This design was run with modified .lib files in place of the original ASAP7 PDK's. Gate delays, capacitances and power were changed (see the excerpt below), so these are not the results of the original ASAP7. The PDK's .lef, .gds and wire RC files are unchanged.

`config.mk`:
```
export PLATFORM = asap7
export DESIGN_NAME = result_unpacker
export DESIGN_NICKNAME = d
export VERILOG_FILES = /design/src/rtl/fft_pkg.sv /design/src/rtl/result_bank.sv /design/src/rtl/result_unpacker.sv
export SDC_FILE = /design/constraint.sdc
export NUM_CORES = 2
export LEC_CHECK = 0
export ABC_AREA = 1
export BUFFER_PORTS_ARGS = -buffer_cell BUFx2_ASAP7_75t_R
export CORE_MARGIN = 2
export CORE_UTILIZATION = 40
export CORNER = TC
export DETAILED_ROUTE_END_ITERATION = 10
export HOLD_SLACK_MARGIN = 8.0
export PLACE_DENSITY = 0.56
export REMOVE_ABC_BUFFERS = 1
export SYNTH_ARGS = -nofsm -noshare
export SYNTH_HDL_FRONTEND = slang
export SYNTH_SLANG_ARGS = --single-unit
export TC_NLDM_LIB_FILES = /design/modified/asap7sc7p5t_AO_RVT_TT_nldm_211120.lib /design/modified/asap7sc7p5t_INVBUF_RVT_TT_nldm_220122.lib /design/modified/asap7sc7p5t_OA_RVT_TT_nldm_211120.lib /design/modified/asap7sc7p5t_SIMPLE_RVT_TT_nldm_211120.lib /design/modified/asap7sc7p5t_SEQ_RVT_TT_nldm_220123.lib
```
`constraint.sdc`:
```
# times in ps, capacitances in fF
create_clock -name clk -period 210 [get_ports clk]
set_input_delay 21 -clock clk [delete_from_list [all_inputs] [get_ports clk]]
set_output_delay 21 -clock clk [all_outputs]
set_load 10 [all_outputs]
```
`src/rtl/fft_pkg.sv`:
```
// Constants and types shared by the FFT core, the output sorter and the result unpacker.
package fft_pkg;

    localparam int DW    = 17;
    localparam int N     = 32;
    localparam int LOG2N = 5;

    typedef logic signed [DW-1:0] sample_t;

    typedef enum logic {
        RD_IDLE = 1'b0,
        RD_SEND = 1'b1
    } rd_state_t;

endpackage

```
`src/rtl/result_bank.sv`:
```
// One frame of storage: N real and N imaginary samples, single write port,
// combinational read of a real/imag pair at the same address.
module result_bank
    import fft_pkg::*;
(
    input  logic             clk,
    input  logic             i_wr_en,
    input  logic [LOG2N-1:0] i_wr_addr,
    input  logic             i_wr_sel_imag,
    input  sample_t          i_wr_data,
    input  logic [LOG2N-1:0] i_rd_addr,
    output sample_t          o_rd_re,
    output sample_t          o_rd_im
);

    sample_t r_re [N];
    sample_t r_im [N];

    // NOTE: storage has no reset; every entry is rewritten before its bank is marked full.
    always_ff @(posedge clk) begin
        if (i_wr_en) begin
            if (i_wr_sel_imag) begin
                r_im[i_wr_addr] <= i_wr_data;
            end else begin
                r_re[i_wr_addr] <= i_wr_data;
            end
        end
    end

    assign o_rd_re = r_re[i_rd_addr];
    assign o_rd_im = r_im[i_rd_addr];

endmodule

```
`src/rtl/result_unpacker.sv`:
```
// Collects 32 real then 32 imaginary words per frame into one of two banks and
// replays them as complex samples over a valid/ready handshake.
module result_unpacker
    import fft_pkg::*;
(
    input  logic             clk,
    input  logic             rst,
    input  logic             seq,
    input  sample_t          answer,
    output logic             out_valid,
    input  logic             out_ready,
    output logic [LOG2N-1:0] out_idx,
    output sample_t          out_r,
    output sample_t          out_i,
    output logic             frame_done,
    output logic             overrun
);

    localparam logic [LOG2N:0]   LAST_WORD = (LOG2N+1)'(2*N-1);
    localparam logic [LOG2N-1:0] LAST_IDX  = LOG2N'(N-1);

    logic [LOG2N:0]   r_wr_cnt;
    logic             r_wr_bank;
    logic             r_drop;
    logic             r_overrun;
    logic [1:0]       r_full;
    rd_state_t        r_state;
    rd_state_t        w_state_nxt;
    logic             r_rd_bank;
    logic [LOG2N-1:0] r_rd_idx;

    logic             w_handshake;
    logic             w_release;
    logic             w_first;
    logic             w_last;
    logic             w_target_full;
    logic             w_drop;
    logic             w_wr_en;
    logic [1:0]       w_set_full;
    logic [1:0]       w_clr_full;
    sample_t          w_re [2];
    sample_t          w_im [2];

    assign w_handshake = out_valid && out_ready;
    assign w_release   = w_handshake && (r_rd_idx == LAST_IDX);
    assign w_first     = seq && (r_wr_cnt == '0);
    assign w_last      = seq && (r_wr_cnt == LAST_WORD);

    // A bank being released this very cycle is free for a frame starting now.
    assign w_target_full = r_full[r_wr_bank] && !(w_release && (r_rd_bank == r_wr_bank));
    assign w_drop        = (r_wr_cnt == '0) ? w_target_full : r_drop;
    assign w_wr_en       = seq && !w_drop;

    assign w_set_full = (w_last && !w_drop) ? (2'b01 << r_wr_bank) : 2'b00;
    assign w_clr_full = w_release ? (2'b01 << r_rd_bank) : 2'b00;

    // A dropped frame leaves the write pointer alone so banks stay in arrival order.
    // NOTE: all state below uses non-blocking assignments so every flop samples pre-edge values.
    always_ff @(posedge clk) begin
        if (rst) begin
            r_wr_cnt  <= '0;
            r_wr_bank <= 1'b0;
            r_drop    <= 1'b0;
            r_overrun <= 1'b0;
            r_full    <= 2'b00;
            r_rd_bank <= 1'b0;
            r_rd_idx  <= '0;
        end else begin
            if (seq) begin
                r_wr_cnt <= w_last ? '0 : r_wr_cnt + 1'b1;
                if (r_wr_cnt == '0) begin
                    r_drop <= w_target_full;
                end
                if (w_last && !w_drop) begin
                    r_wr_bank <= ~r_wr_bank;
                end
            end
            if (w_first && w_target_full) begin
                r_overrun <= 1'b1;
            end
            r_full <= (r_full & ~w_clr_full) | w_set_full;
            if (w_handshake) begin
                r_rd_idx <= w_release ? '0 : r_rd_idx + 1'b1;
            end
            if (w_release) begin
                r_rd_bank <= ~r_rd_bank;
            end
        end
    end

    always_ff @(posedge clk) begin
        if (rst) begin
            r_state <= RD_IDLE;
        end else begin
            r_state <= w_state_nxt;
        end
    end

    // NOTE: the default assignment first keeps this block free of inferred latches.
    always_comb begin
        w_state_nxt = r_state;
        case (r_state)
            RD_IDLE: begin
                if (r_full[r_rd_bank]) begin
                    w_state_nxt = RD_SEND;
                end
            end
            RD_SEND: begin
                if (w_release) begin
                    w_state_nxt = r_full[~r_rd_bank] ? RD_SEND : RD_IDLE;
                end
            end
            default: w_state_nxt = RD_IDLE;
        endcase
    end

    result_bank u_bank0 (
        .clk           (clk),
        .i_wr_en       (w_wr_en && (r_wr_bank == 1'b0)),
        .i_wr_addr     (r_wr_cnt[LOG2N-1:0]),
        .i_wr_sel_imag (r_wr_cnt[LOG2N]),
        .i_wr_data     (answer),
        .i_rd_addr     (r_rd_idx),
        .o_rd_re       (w_re[0]),
        .o_rd_im       (w_im[0])
    );

    result_bank u_bank1 (
        .clk           (clk),
        .i_wr_en       (w_wr_en && (r_wr_bank == 1'b1)),
        .i_wr_addr     (r_wr_cnt[LOG2N-1:0]),
        .i_wr_sel_imag (r_wr_cnt[LOG2N]),
        .i_wr_data     (answer),
        .i_rd_addr     (r_rd_idx),
        .o_rd_re       (w_re[1]),
        .o_rd_im       (w_im[1])
    );

    assign out_valid  = (r_state == RD_SEND);
    assign out_idx    = r_rd_idx;
    assign out_r      = out_valid ? w_re[r_rd_bank] : '0;
    assign out_i      = out_valid ? w_im[r_rd_bank] : '0;
    assign frame_done = w_release;
    assign overrun    = r_overrun;

endmodule

```
`asap7_excerpts/config.mk`:
```
# From asap7/config.mk (excerpt)
# A value set with ?= is a default, which the design's own settings replace.
export DONT_USE_CELLS          = *x1p*_ASAP7* *xp*_ASAP7*
export DONT_USE_CELLS          += SDF* ICG*
export IO_PLACER_H             ?= M4
export IO_PLACER_V             ?= M5
export MIN_ROUTING_LAYER       ?= M2
export MIN_CLK_ROUTING_LAYER   ?= M4
export MAX_ROUTING_LAYER       ?= M7
```
`asap7_excerpts/tech.lef`:
```
# From asap7/lef/asap7_tech_1x_201209.lef (excerpt)
LAYER M1
  TYPE ROUTING ;
  DIRECTION VERTICAL ;
  PITCH 0.036 ;
  WIDTH 0.018 ;
END M1
LAYER M2
  TYPE ROUTING ;
  DIRECTION HORIZONTAL ;
  WIDTH 0.018 ;
  PITCH 0.045 0.036 ;
END M2
LAYER M3
  TYPE ROUTING ;
  DIRECTION VERTICAL ;
  PITCH 0.036 ;
  WIDTH 0.018 ;
END M3
LAYER M4
  TYPE ROUTING ;
  DIRECTION HORIZONTAL ;
  PITCH 0.048 ;
  WIDTH 0.024 ;
END M4
LAYER M5
  TYPE ROUTING ;
  DIRECTION VERTICAL ;
  PITCH 0.048 ;
  WIDTH 0.024 ;
END M5
LAYER M6
  TYPE ROUTING ;
  DIRECTION HORIZONTAL ;
  PITCH 0.064 ;
  WIDTH 0.032 ;
END M6
LAYER M7
  TYPE ROUTING ;
  DIRECTION VERTICAL ;
  PITCH 0.064 ;
  WIDTH 0.032 ;
  TYPE ROUTING ;
  DIRECTION VERTICAL ;
END M7
# From asap7/lef/asap7sc7p5t_28_R_1x_220121a.lef (excerpt)
SITE asap7sc7p5t
  CLASS CORE ;
  SIZE 0.054 BY 0.270 ;
END asap7sc7p5t
```
`asap7_excerpts/setRC.tcl`:
```
# From asap7/setRC.tcl (excerpt)
# Resistance in kohm and capacitance in fF, per um of wire. Final timing uses extracted values instead.
set_layer_rc -layer M2 -resistance 4.62311E-02 -capacitance 1.84542E-01
set_layer_rc -layer M3 -resistance 3.63251E-02 -capacitance 1.53955E-01
set_layer_rc -layer M4 -resistance 2.03083E-02 -capacitance 1.89434E-01
set_layer_rc -layer M5 -resistance 1.93005E-02 -capacitance 1.71593E-01
set_layer_rc -layer M6 -resistance 1.18619E-02 -capacitance 1.76146E-01
set_layer_rc -layer M7 -resistance 1.25311E-02 -capacitance 1.47030E-01
set_wire_rc -signal -resistance 3.23151E-02 -capacitance 1.73323E-01
set_wire_rc -clock -resistance 5.13971E-02 -capacitance 1.44549E-01
```
`asap7_excerpts/modified/cells.lib`:
```
/* Modified .lib (not the original ASAP7 values) */
/* Excerpt of the modified library that the flow read. Cells: for some kinds of gate, the type with
   the most total area after synthesis. Some cells of the worst setup path after synthesis are
   included. Delay tables are given for some arcs of that path, cut to the rows and columns near its
   slews and loads. Further tables are examples, with their first few index points only. All files
   have the units and conditions of the first. Everything else is left out. */
/* /design/modified/asap7sc7p5t_AO_RVT_TT_nldm_211120.lib (modified) */
library (asap7sc7p5t_AO_RVT_TT_nldm_211120) {
  delay_model : table_lookup;
  capacitive_load_unit (1,ff);
  leakage_power_unit : "1pW";
  time_unit : "1ps";
  voltage_unit : "1V";
  input_threshold_pct_fall : 50;
  input_threshold_pct_rise : 50;
  nom_voltage : 0.7;
  output_threshold_pct_fall : 50;
  output_threshold_pct_rise : 50;
  slew_lower_threshold_pct_fall : 10;
  slew_lower_threshold_pct_rise : 10;
  slew_upper_threshold_pct_fall : 90;
  slew_upper_threshold_pct_rise : 90;
  lu_table_template (delay_template_7x7_x1) {
    variable_1 : input_net_transition;
    variable_2 : total_output_net_capacitance;
  }
  cell (AO21x1_ASAP7_75t_R) {
    area : 0.08748;
    leakage_power () {
      value : 167.44;
    }
    pin (Y) {
      direction : output;
      function : "(A1 * A2) + (B)";
      timing () {
        related_pin : "A1";
        timing_sense : positive_unate;
        timing_type : combinational;
        cell_rise (delay_template_7x7_x1) {
          index_1 ("5, 10");
          index_2 ("0.72, 1.44, 2.88");
          values ( \
            "11.1068, 13.2868, 17.248", \
            "11.8448, 14.0237, 17.9814" \
          );
        }
      }
    }
    pin (A1) {
      direction : input;
      capacitance : 0.706152;
    }
    pin (A2) {
      direction : input;
      capacitance : 0.723925;
    }
    pin (B) {
      direction : input;
      capacitance : 0.724836;
    }
  }
}
/* /design/modified/asap7sc7p5t_INVBUF_RVT_TT_nldm_220122.lib (modified) */
library (asap7sc7p5t_INVBUF_RVT_TT_nldm_211120) {
  lu_table_template (delay_template_7x7_x1) {
    variable_1 : input_net_transition;
    variable_2 : total_output_net_capacitance;
  }
  cell (BUFx2_ASAP7_75t_R) {
    area : 0.0729;
    leakage_power () {
      value : 192.361;
    }
    pin (Y) {
      direction : output;
      function : "A";
    }
    pin (A) {
      direction : input;
      capacitance : 0.614421;
    }
  }
  cell (BUFx3_ASAP7_75t_R) {
    area : 0.08748;
    pin (Y) {
      direction : output;
      function : "A";
      timing () {
        related_pin : "A";
        timing_sense : positive_unate;
        timing_type : combinational;
        cell_rise (delay_template_7x7_x1) {
          index_1 ("10, 20");
          index_2 ("5.76, 11.52, 23.04");
          values ( \
            "18.9774, 25.2853, 37.5745", \
            "21.5688, 27.809, 40.1026" \
          );
        }
        cell_fall (delay_template_7x7_x1) {
          index_1 ("10, 20");
          index_2 ("2.88, 5.76, 11.52");
          values ( \
            "16.4531, 19.4589, 24.797", \
            "19.3891, 22.3782, 27.5809" \
          );
        }
      }
    }
    pin (A) {
      direction : input;
      capacitance : 0.724028;
    }
  }
  cell (INVx1_ASAP7_75t_R) {
    area : 0.04374;
    leakage_power () {
      value : 43.485;
    }
    pin (Y) {
      direction : output;
      function : "!A";
    }
    pin (A) {
      direction : input;
      capacitance : 0.725316;
    }
  }
  cell (INVx2_ASAP7_75t_R) {
    area : 0.05832;
    pin (Y) {
      direction : output;
      function : "!A";
      timing () {
        related_pin : "A";
        timing_sense : negative_unate;
        timing_type : combinational;
        cell_rise (delay_template_7x7_x1) {
          index_1 ("5, 10, 20, 40");
          index_2 ("1.44, 2.88");
          values ( \
            "5.06491, 7.3435", \
            "6.45789, 8.72617", \
            "8.63515, 11.559", \
            "11.5977, 15.6651" \
          );
        }
      }
    }
    pin (A) {
      direction : input;
      capacitance : 1.39559;
    }
  }
}
/* /design/modified/asap7sc7p5t_OA_RVT_TT_nldm_211120.lib (modified) */
library (asap7sc7p5t_OA_RVT_TT_nldm_211120) {
  lu_table_template (delay_template_7x7_x1) {
    variable_1 : input_net_transition;
    variable_2 : total_output_net_capacitance;
  }
  cell (OAI21x1_ASAP7_75t_R) {
    area : 0.11664;
    leakage_power () {
      value : 221.334;
    }
    pin (Y) {
      direction : output;
      function : "(!A1 * !A2) + (!B)";
      timing () {
        related_pin : "A1";
        timing_sense : negative_unate;
        timing_type : combinational;
        cell_rise (delay_template_7x7_x1) {
          index_1 ("5, 10");
          index_2 ("0.72, 1.44, 2.88");
          values ( \
            "6.92217, 8.83154, 12.6209", \
            "7.93856, 9.86709, 13.6804" \
          );
        }
      }
    }
    pin (A1) {
      direction : input;
      capacitance : 1.47949;
    }
    pin (A2) {
      direction : input;
      capacitance : 1.26682;
    }
    pin (B) {
      direction : input;
      capacitance : 1.66342;
    }
  }
}
/* /design/modified/asap7sc7p5t_SIMPLE_RVT_TT_nldm_211120.lib (modified) */
library (asap7sc7p5t_SIMPLE_RVT_TT_nldm_211120) {
  lu_table_template (delay_template_7x7_x1) {
    variable_1 : input_net_transition;
    variable_2 : total_output_net_capacitance;
  }
  power_lut_template (power_template_7x7_x1) {
    variable_1 : input_transition_time;
    variable_2 : total_output_net_capacitance;
  }
  cell (AND3x1_ASAP7_75t_R) {
    area : 0.08748;
    leakage_power () {
      value : 144.087;
    }
    pin (Y) {
      direction : output;
      function : "(A * B * C)";
      timing () {
        related_pin : "A";
        timing_sense : positive_unate;
        timing_type : combinational;
        cell_rise (delay_template_7x7_x1) {
          index_1 ("5, 10");
          index_2 ("0.72, 1.44");
          values ( \
            "11.6087, 13.6134", \
            "12.2955, 14.3252" \
          );
        }
      }
      internal_power () {
        related_pin : "C";
        rise_power (power_template_7x7_x1) {
          index_1 ("5, 10");
          index_2 ("0.72, 1.44");
          values ( \
            "0.0971113, 0.101347", \
            "0.0939179, 0.0979599" \
          );
        }
      }
    }
    pin (A) {
      direction : input;
      capacitance : 0.613345;
    }
    pin (B) {
      direction : input;
      capacitance : 0.575136;
    }
    pin (C) {
      direction : input;
      capacitance : 0.574382;
    }
  }
  cell (NAND2x1_ASAP7_75t_R) {
    area : 0.08748;
    leakage_power () {
      value : 70.2513;
    }
    pin (Y) {
      direction : output;
      function : "(!A) + (!B)";
      timing () {
        related_pin : "A";
        timing_sense : negative_unate;
        timing_type : combinational;
        cell_rise (delay_template_7x7_x1) {
          index_1 ("5, 10");
          index_2 ("0.72, 1.44, 2.88");
          values ( \
            "7.1602, 9.2055, 13.1947", \
            "8.34382, 10.4563, 14.4322" \
          );
        }
      }
    }
    pin (A) {
      direction : input;
      capacitance : 1.46547;
    }
    pin (B) {
      direction : input;
      capacitance : 1.46569;
    }
  }
  cell (NOR2x1_ASAP7_75t_R) {
    area : 0.08748;
    leakage_power () {
      value : 115.709;
    }
    pin (Y) {
      direction : output;
      function : "(!A * !B)";
      internal_power () {
        related_pin : "B";
        rise_power (power_template_7x7_x1) {
          index_1 ("5, 10, 20");
          index_2 ("0.72, 1.44, 2.88");
          values ( \
            "0.28282, 0.288363, 0.292346", \
            "0.273854, 0.282383, 0.284749", \
            "0.267697, 0.272242, 0.277291" \
          );
        }
      }
    }
    pin (A) {
      direction : input;
      capacitance : 1.0314;
    }
    pin (B) {
      direction : input;
      capacitance : 1.0477;
    }
  }
  cell (NOR3x1_ASAP7_75t_R) {
    area : 0.16038;
    pin (Y) {
      direction : output;
      function : "(!A * !B * !C)";
      timing () {
        related_pin : "A";
        timing_sense : negative_unate;
        timing_type : combinational;
        cell_rise (delay_template_7x7_x1) {
          index_1 ("10, 20");
          index_2 ("5.76, 11.52, 23.04");
          values ( \
            "15.6901, 27.276, 50.4426", \
            "17.1981, 28.7657, 51.8155" \
          );
        }
        cell_fall (delay_template_7x7_x1) {
          index_1 ("10, 20, 40");
          index_2 ("0.72, 1.44");
          values ( \
            "5.22454, 6.49174", \
            "6.66647, 8.21829", \
            "8.67984, 10.7317" \
          );
        }
      }
    }
    pin (A) {
      direction : input;
      capacitance : 1.35532;
    }
    pin (B) {
      direction : input;
      capacitance : 1.31656;
    }
    pin (C) {
      direction : input;
      capacitance : 1.27226;
    }
  }
  cell (OR3x1_ASAP7_75t_R) {
    area : 0.08748;
    leakage_power () {
      value : 142.253;
    }
    pin (Y) {
      direction : output;
      function : "(A) + (B) + (C)";
      timing () {
        related_pin : "A";
        timing_sense : positive_unate;
        timing_type : combinational;
        cell_rise (delay_template_7x7_x1) {
          index_1 ("5, 10");
          index_2 ("0.72, 1.44, 2.88");
          values ( \
            "8.24891, 10.1463, 13.752", \
            "9.28785, 11.1816, 14.7931" \
          );
        }
      }
    }
    pin (A) {
      direction : input;
      capacitance : 0.591509;
    }
    pin (B) {
      direction : input;
      capacitance : 0.553062;
    }
    pin (C) {
      direction : input;
      capacitance : 0.553348;
    }
  }
  cell (XNOR2x2_ASAP7_75t_R) {
    area : 0.16038;
    leakage_power () {
      value : 364.267;
    }
    pin (Y) {
      direction : output;
      function : "(A * B) + (!A * !B)";
      timing () {
        related_pin : "A";
        timing_sense : positive_unate;
        timing_type : combinational;
        when : "B";
        cell_rise (delay_template_7x7_x1) {
          index_1 ("5, 10");
          index_2 ("1.44, 2.88");
          values ( \
            "12.9596, 15.1467", \
            "13.6429, 15.8297" \
          );
        }
      }
    }
    pin (A) {
      direction : input;
      capacitance : 1.27418;
    }
    pin (B) {
      direction : input;
      capacitance : 1.23186;
    }
  }
}
/* /design/modified/asap7sc7p5t_SEQ_RVT_TT_nldm_220123.lib (modified) */
library (asap7sc7p5t_SEQ_RVT_TT_nldm_220123) {
  lu_table_template (delay_template_7x7) {
    variable_1 : input_net_transition;
    variable_2 : total_output_net_capacitance;
  }
  power_lut_template (passive_power_template_7x1) {
    variable_1 : input_transition_time;
  }
  cell (DFFHQNx1_ASAP7_75t_R) {
    area : 0.2916;
    leakage_power () {
      value : 353.795;
    }
    pin (QN) {
      direction : output;
      function : "IQN";
      timing () {
        related_pin : "CLK";
        timing_sense : non_unate;
        timing_type : rising_edge;
        cell_fall (delay_template_7x7) {
          index_1 ("5, 10, 20");
          index_2 ("0.72, 1.44, 2.88");
          values ( \
            "31.3236, 34.9341, 40.672", \
            "32.5234, 36.1329, 41.8713", \
            "34.7806, 38.3912, 44.1285" \
          );
        }
      }
    }
    pin (CLK) {
      direction : input;
      capacitance : 0.707357;
      internal_power () {
        when : "(!D * !QN)";
        fall_power (passive_power_template_7x1) {
          index_1 ("5, 10");
          values ( \
            "0.470546, 0.467732" \
          );
        }
      }
    }
    pin (D) {
      direction : input;
      capacitance : 0.832645;
    }
    ff (IQN,IQNN) {
      clocked_on : "CLK";
      next_state : "!D";
    }
  }
}
```
The following results are with the modified .lib, not the original.
======== After elaboration in Yosys (flattened, before gate mapping) ========
Memory sizes are Yosys's and may differ from the RTL's. A register that Yosys moved wholly into a read port is not among the register bits.
Index checks and enable logic that the tools add are counted.
operators by class
  add/sub/neg operators ................... 2
  magnitude comparators ................... 4
  equality and inequality tests ........... 3
  shift operators ......................... 2
  mux-type cells .......................... 41
  bitwise operators ....................... 7
  reductions and logical operators ........ 15
operator list
  operator                                                                      count
  17-bit two-way mux                                                            8
  5-bit two-way mux                                                             9
  1-bit two-way mux                                                             20
  1-bit logical AND                                                             11
  6-bit by 1-bit adder with 6-bit output, second input constant                 1
  6-bit == test, second input constant                                          1
  6-bit logical NOT                                                             1
  1-bit by 2-bit less-than comparator with 1-bit output, second input constant  3
  6-bit two-way mux                                                             1
  5-bit by 1-bit adder with 5-bit output, second input constant                 1
  5-bit == test, second input constant                                          1
  2-bit two-way mux                                                             2
  1-bit by 1-bit left shift with 2-bit output, first input constant             2
  1-bit inverter                                                                3
  2-bit AND                                                                     1
  2-bit >= comparator, second input constant                                    1
  1-bit logical NOT                                                             2
  1-bit inverter with 2-bit output                                              1
  2-bit inverter                                                                1
  2-bit bitwise OR                                                              1
  1-bit case mux with 2 select lines                                            1
  2-bit AND reduction                                                           1
  1-bit == test                                                                 1
storage, ports and cells
  bits in registers ....................... 18
  memory bits (writable) .................. 2176
  input port bits ......................... 21
  output and inout bits ................... 42
  word-level logic and storage cells ...... 86
  memories kept ........................... 4
memory list
  memory        words  bits a word  read ports  clocked after Yosys merged registers in  wr ports  RTL line           source
  u_bank0.r_im  32     17           1           1                                        1         result_bank.sv:17  sample_t r_im [N];
  u_bank0.r_re  32     17           1           1                                        1         result_bank.sv:16  sample_t r_re [N];
  u_bank1.r_im  32     17           1           1                                        1         result_bank.sv:17
  u_bank1.r_re  32     17           1           1                                        1         result_bank.sv:16

======== Depth between registers and ports, before layout ========
  word-level depth ........................ 11
  gate-level depth with buffers ........... 12
  mapped depth without buffers ............ 9

======== By module ========
From an unflattened synthesis, not the netlist that was laid out.
second synthesis, totals
  cell total of the unflattened synthesis .. 13154
  area total of the unflattened synthesis .. 1747.967 µm²
modules (own cells, without submodules)
  module           instances  cells each  area an instance (µm²)  sequential area each (µm²)
  result_bank      2          6479        863.063                 317.261
  result_unpacker  1          196         21.841                  5.249

======== Worst setup path before layout ========
Ideal clock, no wire load.
  path type ............................... reg-to-output
  start point ............................. register (tool-made name)
  end point ............................... output port out_r[11]
  arrival ................................. 206.8 ps
  path slack .............................. -17.8 ps
  cell stages (with the launch flop) ...... 12
  path buffers ............................ 4
  path through ............................ DFFHQNx1 > BUFx3 > INVx2 > BUFx3 > BUFx3 > BUFx2 > NOR3x1 > NOR3x1 > NOR3x1 > NOR3x1 > NOR3x1 > NOR3x1
RTL lines
  item              RTL line               source
  end: declaration  result_unpacker.sv:13  output sample_t out_r,

======== Use of the excerpt's cells after synthesis ========
cells by type
  cell type                      count  total area (µm²)
  DFFHQNx1                       2199   641.228
  NOR2x1                         5016   438.800
  NOR3x1                         1615   259.014
  AND3x1                         1169   102.264
  AO21x1                         1124   98.328
  BUFx2                          894    65.173
  INVx1                          1248   54.588
  OAI21x1                        364    42.457
  BUFx3                          247    21.608
  OR3x1                          38     3.324
  NAND2x1                        6      0.525
  XNOR2x2                        1      0.160
  INVx2                          2      0.117
  types not in the excerpt (18)  809    104.670
  all cells                      14732  1832.254

======== Cell delays on the worst setup path before layout ========
Ideal clock, no wire load.
start of the path
  path type ............................... reg-to-output
  clock arrival at the launching flip-flop .. 0.0 ps
arc by arc
  cell type  arc        edge in and out  input transition (ps)  fanout  load (fF)  arc delay (ps)  output arrival (ps)
  DFFHQNx1   CLK -> QN  rise -> fall     0.0                    1       0.72       30.1            30.1
  BUFx3      A -> Y     fall -> fall     13.0                   8       5.69       20.3            50.4
  INVx2      A -> Y     fall -> rise     13.9                   4       2.79       9.7             60.1
  BUFx3      A -> Y     rise -> rise     12.0                   10      6.81       20.6            80.7
  BUFx3      A -> Y     rise -> rise     19.2                   10      6.82       22.5            103.2
  BUFx2      A -> Y     rise -> rise     19.3                   10      12.64      36.0            139.2
  NOR3x1     B -> Y     rise -> fall     46.9                   1       1.32       12.6            151.8
  NOR3x1     B -> Y     fall -> rise     12.3                   1       1.36       8.1             160.0
  NOR3x1     A -> Y     rise -> fall     11.3                   1       1.32       6.5             166.5
  NOR3x1     B -> Y     fall -> rise     13.5                   1       1.26       8.1             174.6
  NOR3x1     B -> Y     rise -> fall     10.9                   1       1.35       7.5             182.0
  NOR3x1     A -> Y     fall -> rise     13.6                   1       10.00      24.8            206.8
at the end point
  arrival ................................. 206.8 ps
  required time ........................... 189.0 ps
  path slack .............................. -17.8 ps

The following results are with the modified .lib, not the original.
==> flow_summary_export.csv <==
group,metric,value,unit
final_layout,n_fill_cell,22179,
power,leakagePower,3.15,uW
sta,setup_slack,-193,ps
routing,ant_nets,0,
clock_network,htree_num_levels,4,
sta,worstMarginPinSlew,203,ps
placement,gp_congestion,0.597,
synthesis,ys_warn_count,1,
routing,wire_per_inst,3.04,um
sta,setup_viol,1799,
floorplanning,die_area,5140,um^2
final_layout,nNetsFinal,15264,
outcome,failed_checks,"setup timing",
sta,slew_violations,0,
worst_setup_path,crit_fanout,27,
final_layout,area_growth,11.1,%
worst_setup_path,cp_slowest_cell,"DFFHQNx3",
floorplanning,die_height,71.7,um
clock_network,cts.sinks,2199,
worst_setup_path,slowest_delay,55,ps
global_routing,grt_max_degree,50,
floorplanning,core,4560,um^2
routing,dr.pass1.iters,4,
synthesis,postSynthCellCount,14732,
routing,vias_per_cell,7.52,
clock_network,clock_latency,106,ps
power,swShare,28.4,%
sta,layout_min_cycle_time,403,ps
global_routing,grt.total_usage,10.9,%
outcome,status,"complete, but fails checks",
final_layout,multi_input_area,1040,um^2
sta,hold_viol_final,0,
hold_path,hold_class,"in -> reg",
final_layout,final_core_util,44.6,%
global_routing,overflow,0,
synthesis,syn-cell-area,1830,um^2
worst_setup_path,cp_cell_sequence,"BUFx6f -> BUFx12f -> BUFx12f -> BUFx12f -> AND2x4 -> NOR3x1 -> NOR3x1 -> NOR3x1 -> NOR2x1 -> NOR2x1 -> NOR3x1 -> NOR3x1 -> BUFx6f",
sta,holdWs,34.8,ps
power,ir_drop,9.31,mV
synthesis,yosysUniqueCellTypes,31,
sta,min_period_over_period,192,%
worst_setup_path,cp-end-kind,"output port",
worst_setup_path,path_delay_family,"buffers and inverters",
sta,relSlewSlack,36.5,%
floorplanning,start_util,40.1,%
floorplanning,row_count,250,
final_layout,register_area,641,um^2
sta,rsz0062_at_grt,"true",
routing,drc_errors,0,
worst_setup_path,cp.arrival,382,ps
final_layout,layout-drive-gt1-share,17.3,%
synthesis,synth_area_per_cell,0.124,um^2
worst_setup_path,worstSetupStartpointType,"flip-flop",
placement,pre_cts_slack,-89.3,ps
clock_network,cts_tree,"done",
routing,first_iter_violations,2185,
placement,io_buffers,62,
synthesis,ys_ff_latch,2199,
worst_setup_path,path_class,"reg -> out",
routing,num_vias,121029,
clock_network,clockRootBuffer,"BUFx16f",
global_routing,grt_pass1_wl,68300,um
sta,skew,13.5,ps
power,powerDensity,12800,nW/um^2
sta,tns,-83740,ps
power,power_frac_comb,6.6,%
floorplanning,die_width,71.7,um
routing,drt_wl_total,48900,um
synthesis,synthArstFlopShare,0,%
placement,dp_hpwl,33600,um
power,seq_power_share,40.8,%
sta,fmax,2480,MHz
clock_network,cts_buffers,138,
worst_setup_path,critPathMostFrequentCell,"NOR3x1",
power,p_int,18700,uW
synthesis,seq_area_frac_synth,35.0,%
clock_network,path_clk_slew,19,ps
job,maxCapViolCount,0,
worst_setup_path,cp.buffers_inverters,5,
floorplanning,boundaryPins,63,
power,p_switching,7400,uW
synthesis,synth-main-ff-cell,"DFFHQNx1",
final_layout,antenna_cells,0,
clock_network,clock_path_buffers,4,
power,clockPowerShare,52.6,%
worst_setup_path,required,189,ps
global_routing,grt_pass1_vias,103044,
==> layer usage <==
metal	share of wire (%)	wire [um]	global-route usage [%]	vias up
M1	-	-	-	47266
M2	42	20800	27.3	68527
M3	49	24100	22.7	4852
M4	6.9	3370	1.45	371
M5	1.4	681	1.12	7
M6	0.010	5	0.0179	6
M7	0.070	34	0.0652	-
==> layout make-up <==
cell class,instances,area share [%]
timing repair buffer,1570,10.1
sequential,2199,31.5
inverter,1250,2.72
clock inverter,69,0.301
multi-input combinational,10083,51.2
clock buffer,166,3.07
timing repair inverter,1,0.00501
tap,752,1.08
==> flip-flops by register name, indices dropped and copies added (netlist names), 2 cells and up, named ones only <==
name and count:
u_bank0.r_re 544, u_bank1.r_re 544, r_wr_cnt 6, r_full 2, out_idx 5, u_bank1.r_im 544, u_bank0.r_im 544
==> final timing paths <==
kind	startpoint	end	slack [ps]	depth (start not counted)
worst max-delay path	flip-flop	out_i[3]	-193	13
worst min-delay path	answer[3]	u_bank1.r_im[21][3]	35	7
worst max register to register	out_valid	u_bank0.r_re[9][14]	-85	15
worst min register to register	u_bank0.r_re[21][16]	u_bank0.r_re[21][16]	42	3
==> logic make-up (layout without fill, tap and decap cells) <==
logic type | Yosys count | count (layout) | share of synthesized area, %
simple gates | 8481 | 8526 | 47.9
buf+inv | 2495 | 3056 | 8.92
flops | 2199 | 2199 | 35.0
compound gates | 1556 | 1556 | 8.17
xor+xnor | 1 | 1 | 0.00875
==> synth_stat cells (3+ instances only) <==
master | number | area share (%)
BUFx2 | 894 | 3.6
BUFx4 | 14 | 0.078
AND2x6 | 52 | 0.50
NAND2x1 | 6 | 0.029
DFFHQNx1 | 2199 | 35
BUFx6f | 9 | 0.072
AOI21x1 | 19 | 0.12
NOR2x1 | 5016 | 24
AND3x1 | 1169 | 5.6
BUFx12f | 63 | 0.90
OA21x2 | 25 | 0.14
BUFx8 | 9 | 0.086
OR3x1 | 38 | 0.18
AOI211x1 | 20 | 0.19
AO21x1 | 1124 | 5.4
AND2x2 | 357 | 1.7
BUFx5 | 8 | 0.051
INVx1 | 1248 | 3.0
NOR3x1 | 1615 | 14
OAI21x1 | 364 | 2.3
BUFx3 | 247 | 1.2
NOR2x2 | 202 | 1.6
AOI221x1 | 3 | 0.033
AND2x4 | 22 | 0.18
==> timing repair <==
item	in CTS	in global routing
gates cloned	78	39
gates resized for setup	517	184
hold buffers	127	0
hold endpoints to repair	2111	0
pin swaps	81	75
setup buffers	61	61
endpoints found under the setup margin	1781	1900
==> cells in the final DEF, fill, tap and decap left out, types with 4 or more instances in the layout <==
| cell | n |
|---|---|
| NOR2x1 | 4933 |
| DFFHQNx1 | 2192 |
| NOR3x1 | 1612 |
| INVx1 | 1224 |
| AND3x1 | 1149 |
| AO21x1 | 1124 |
| BUFx3 | 609 |
| BUFx6f | 582 |
| OAI21x1 | 364 |
| AND2x2 | 346 |
| NOR2x2 | 285 |
| BUFx12f | 174 |
| BUFx2 | 149 |
| BUFx24 | 130 |
| AND2x4 | 65 |
| AND2x6 | 65 |
| INVx2 | 44 |
| OR3x1 | 38 |
| BUFx4f | 30 |
| INVx3 | 28 |
| OA21x2 | 25 |
| BUFx4 | 23 |
| BUFx16f | 22 |
| AND3x4 | 20 |
| AOI211x1 | 20 |
| AOI21x1 | 19 |
| BUFx10 | 16 |
| INVx4 | 10 |
| NAND2x1 | 6 |
| INVx5 | 5 |
| INVx8 | 5 |
| NOR3x2 | 5 |
| DFFHQNx3 | 4 |
==> power by group through the flow <==
stage	clock network [uW]	logic (uW)	registers, uW
2_1_floorplan	0	1040	11000
3_3_place_gp	0	1580	11000
3_5_place_dp	0	1580	11000
4_1_cts	13800	1640	10700
5_1_grt	14100	1780	10600
6_report	13700	1710	10600
==> metrics by stage <==
step | total power, uW | area, um^2 | cells
3_3_place_gp | 12600 | 1890 | 15496
5_1_grt | 26600 | 2040 | 16090
6_report | 26100 | 2040 | 16090
3_5_place_dp | 12600 | 1890 | 15496
4_1_cts | 26100 | 2010 | 15997
2_1_floorplan | 12000 | 1720 | 13487
==> tightest hold or removal path, stage by stage <==
cell,delay [ps]
BUFx2,12
BUFx2,13
BUFx2,17
BUFx2,24
BUFx3,19
BUFx2,23
AO21x1,17
(Power assumes the default switching activity.)
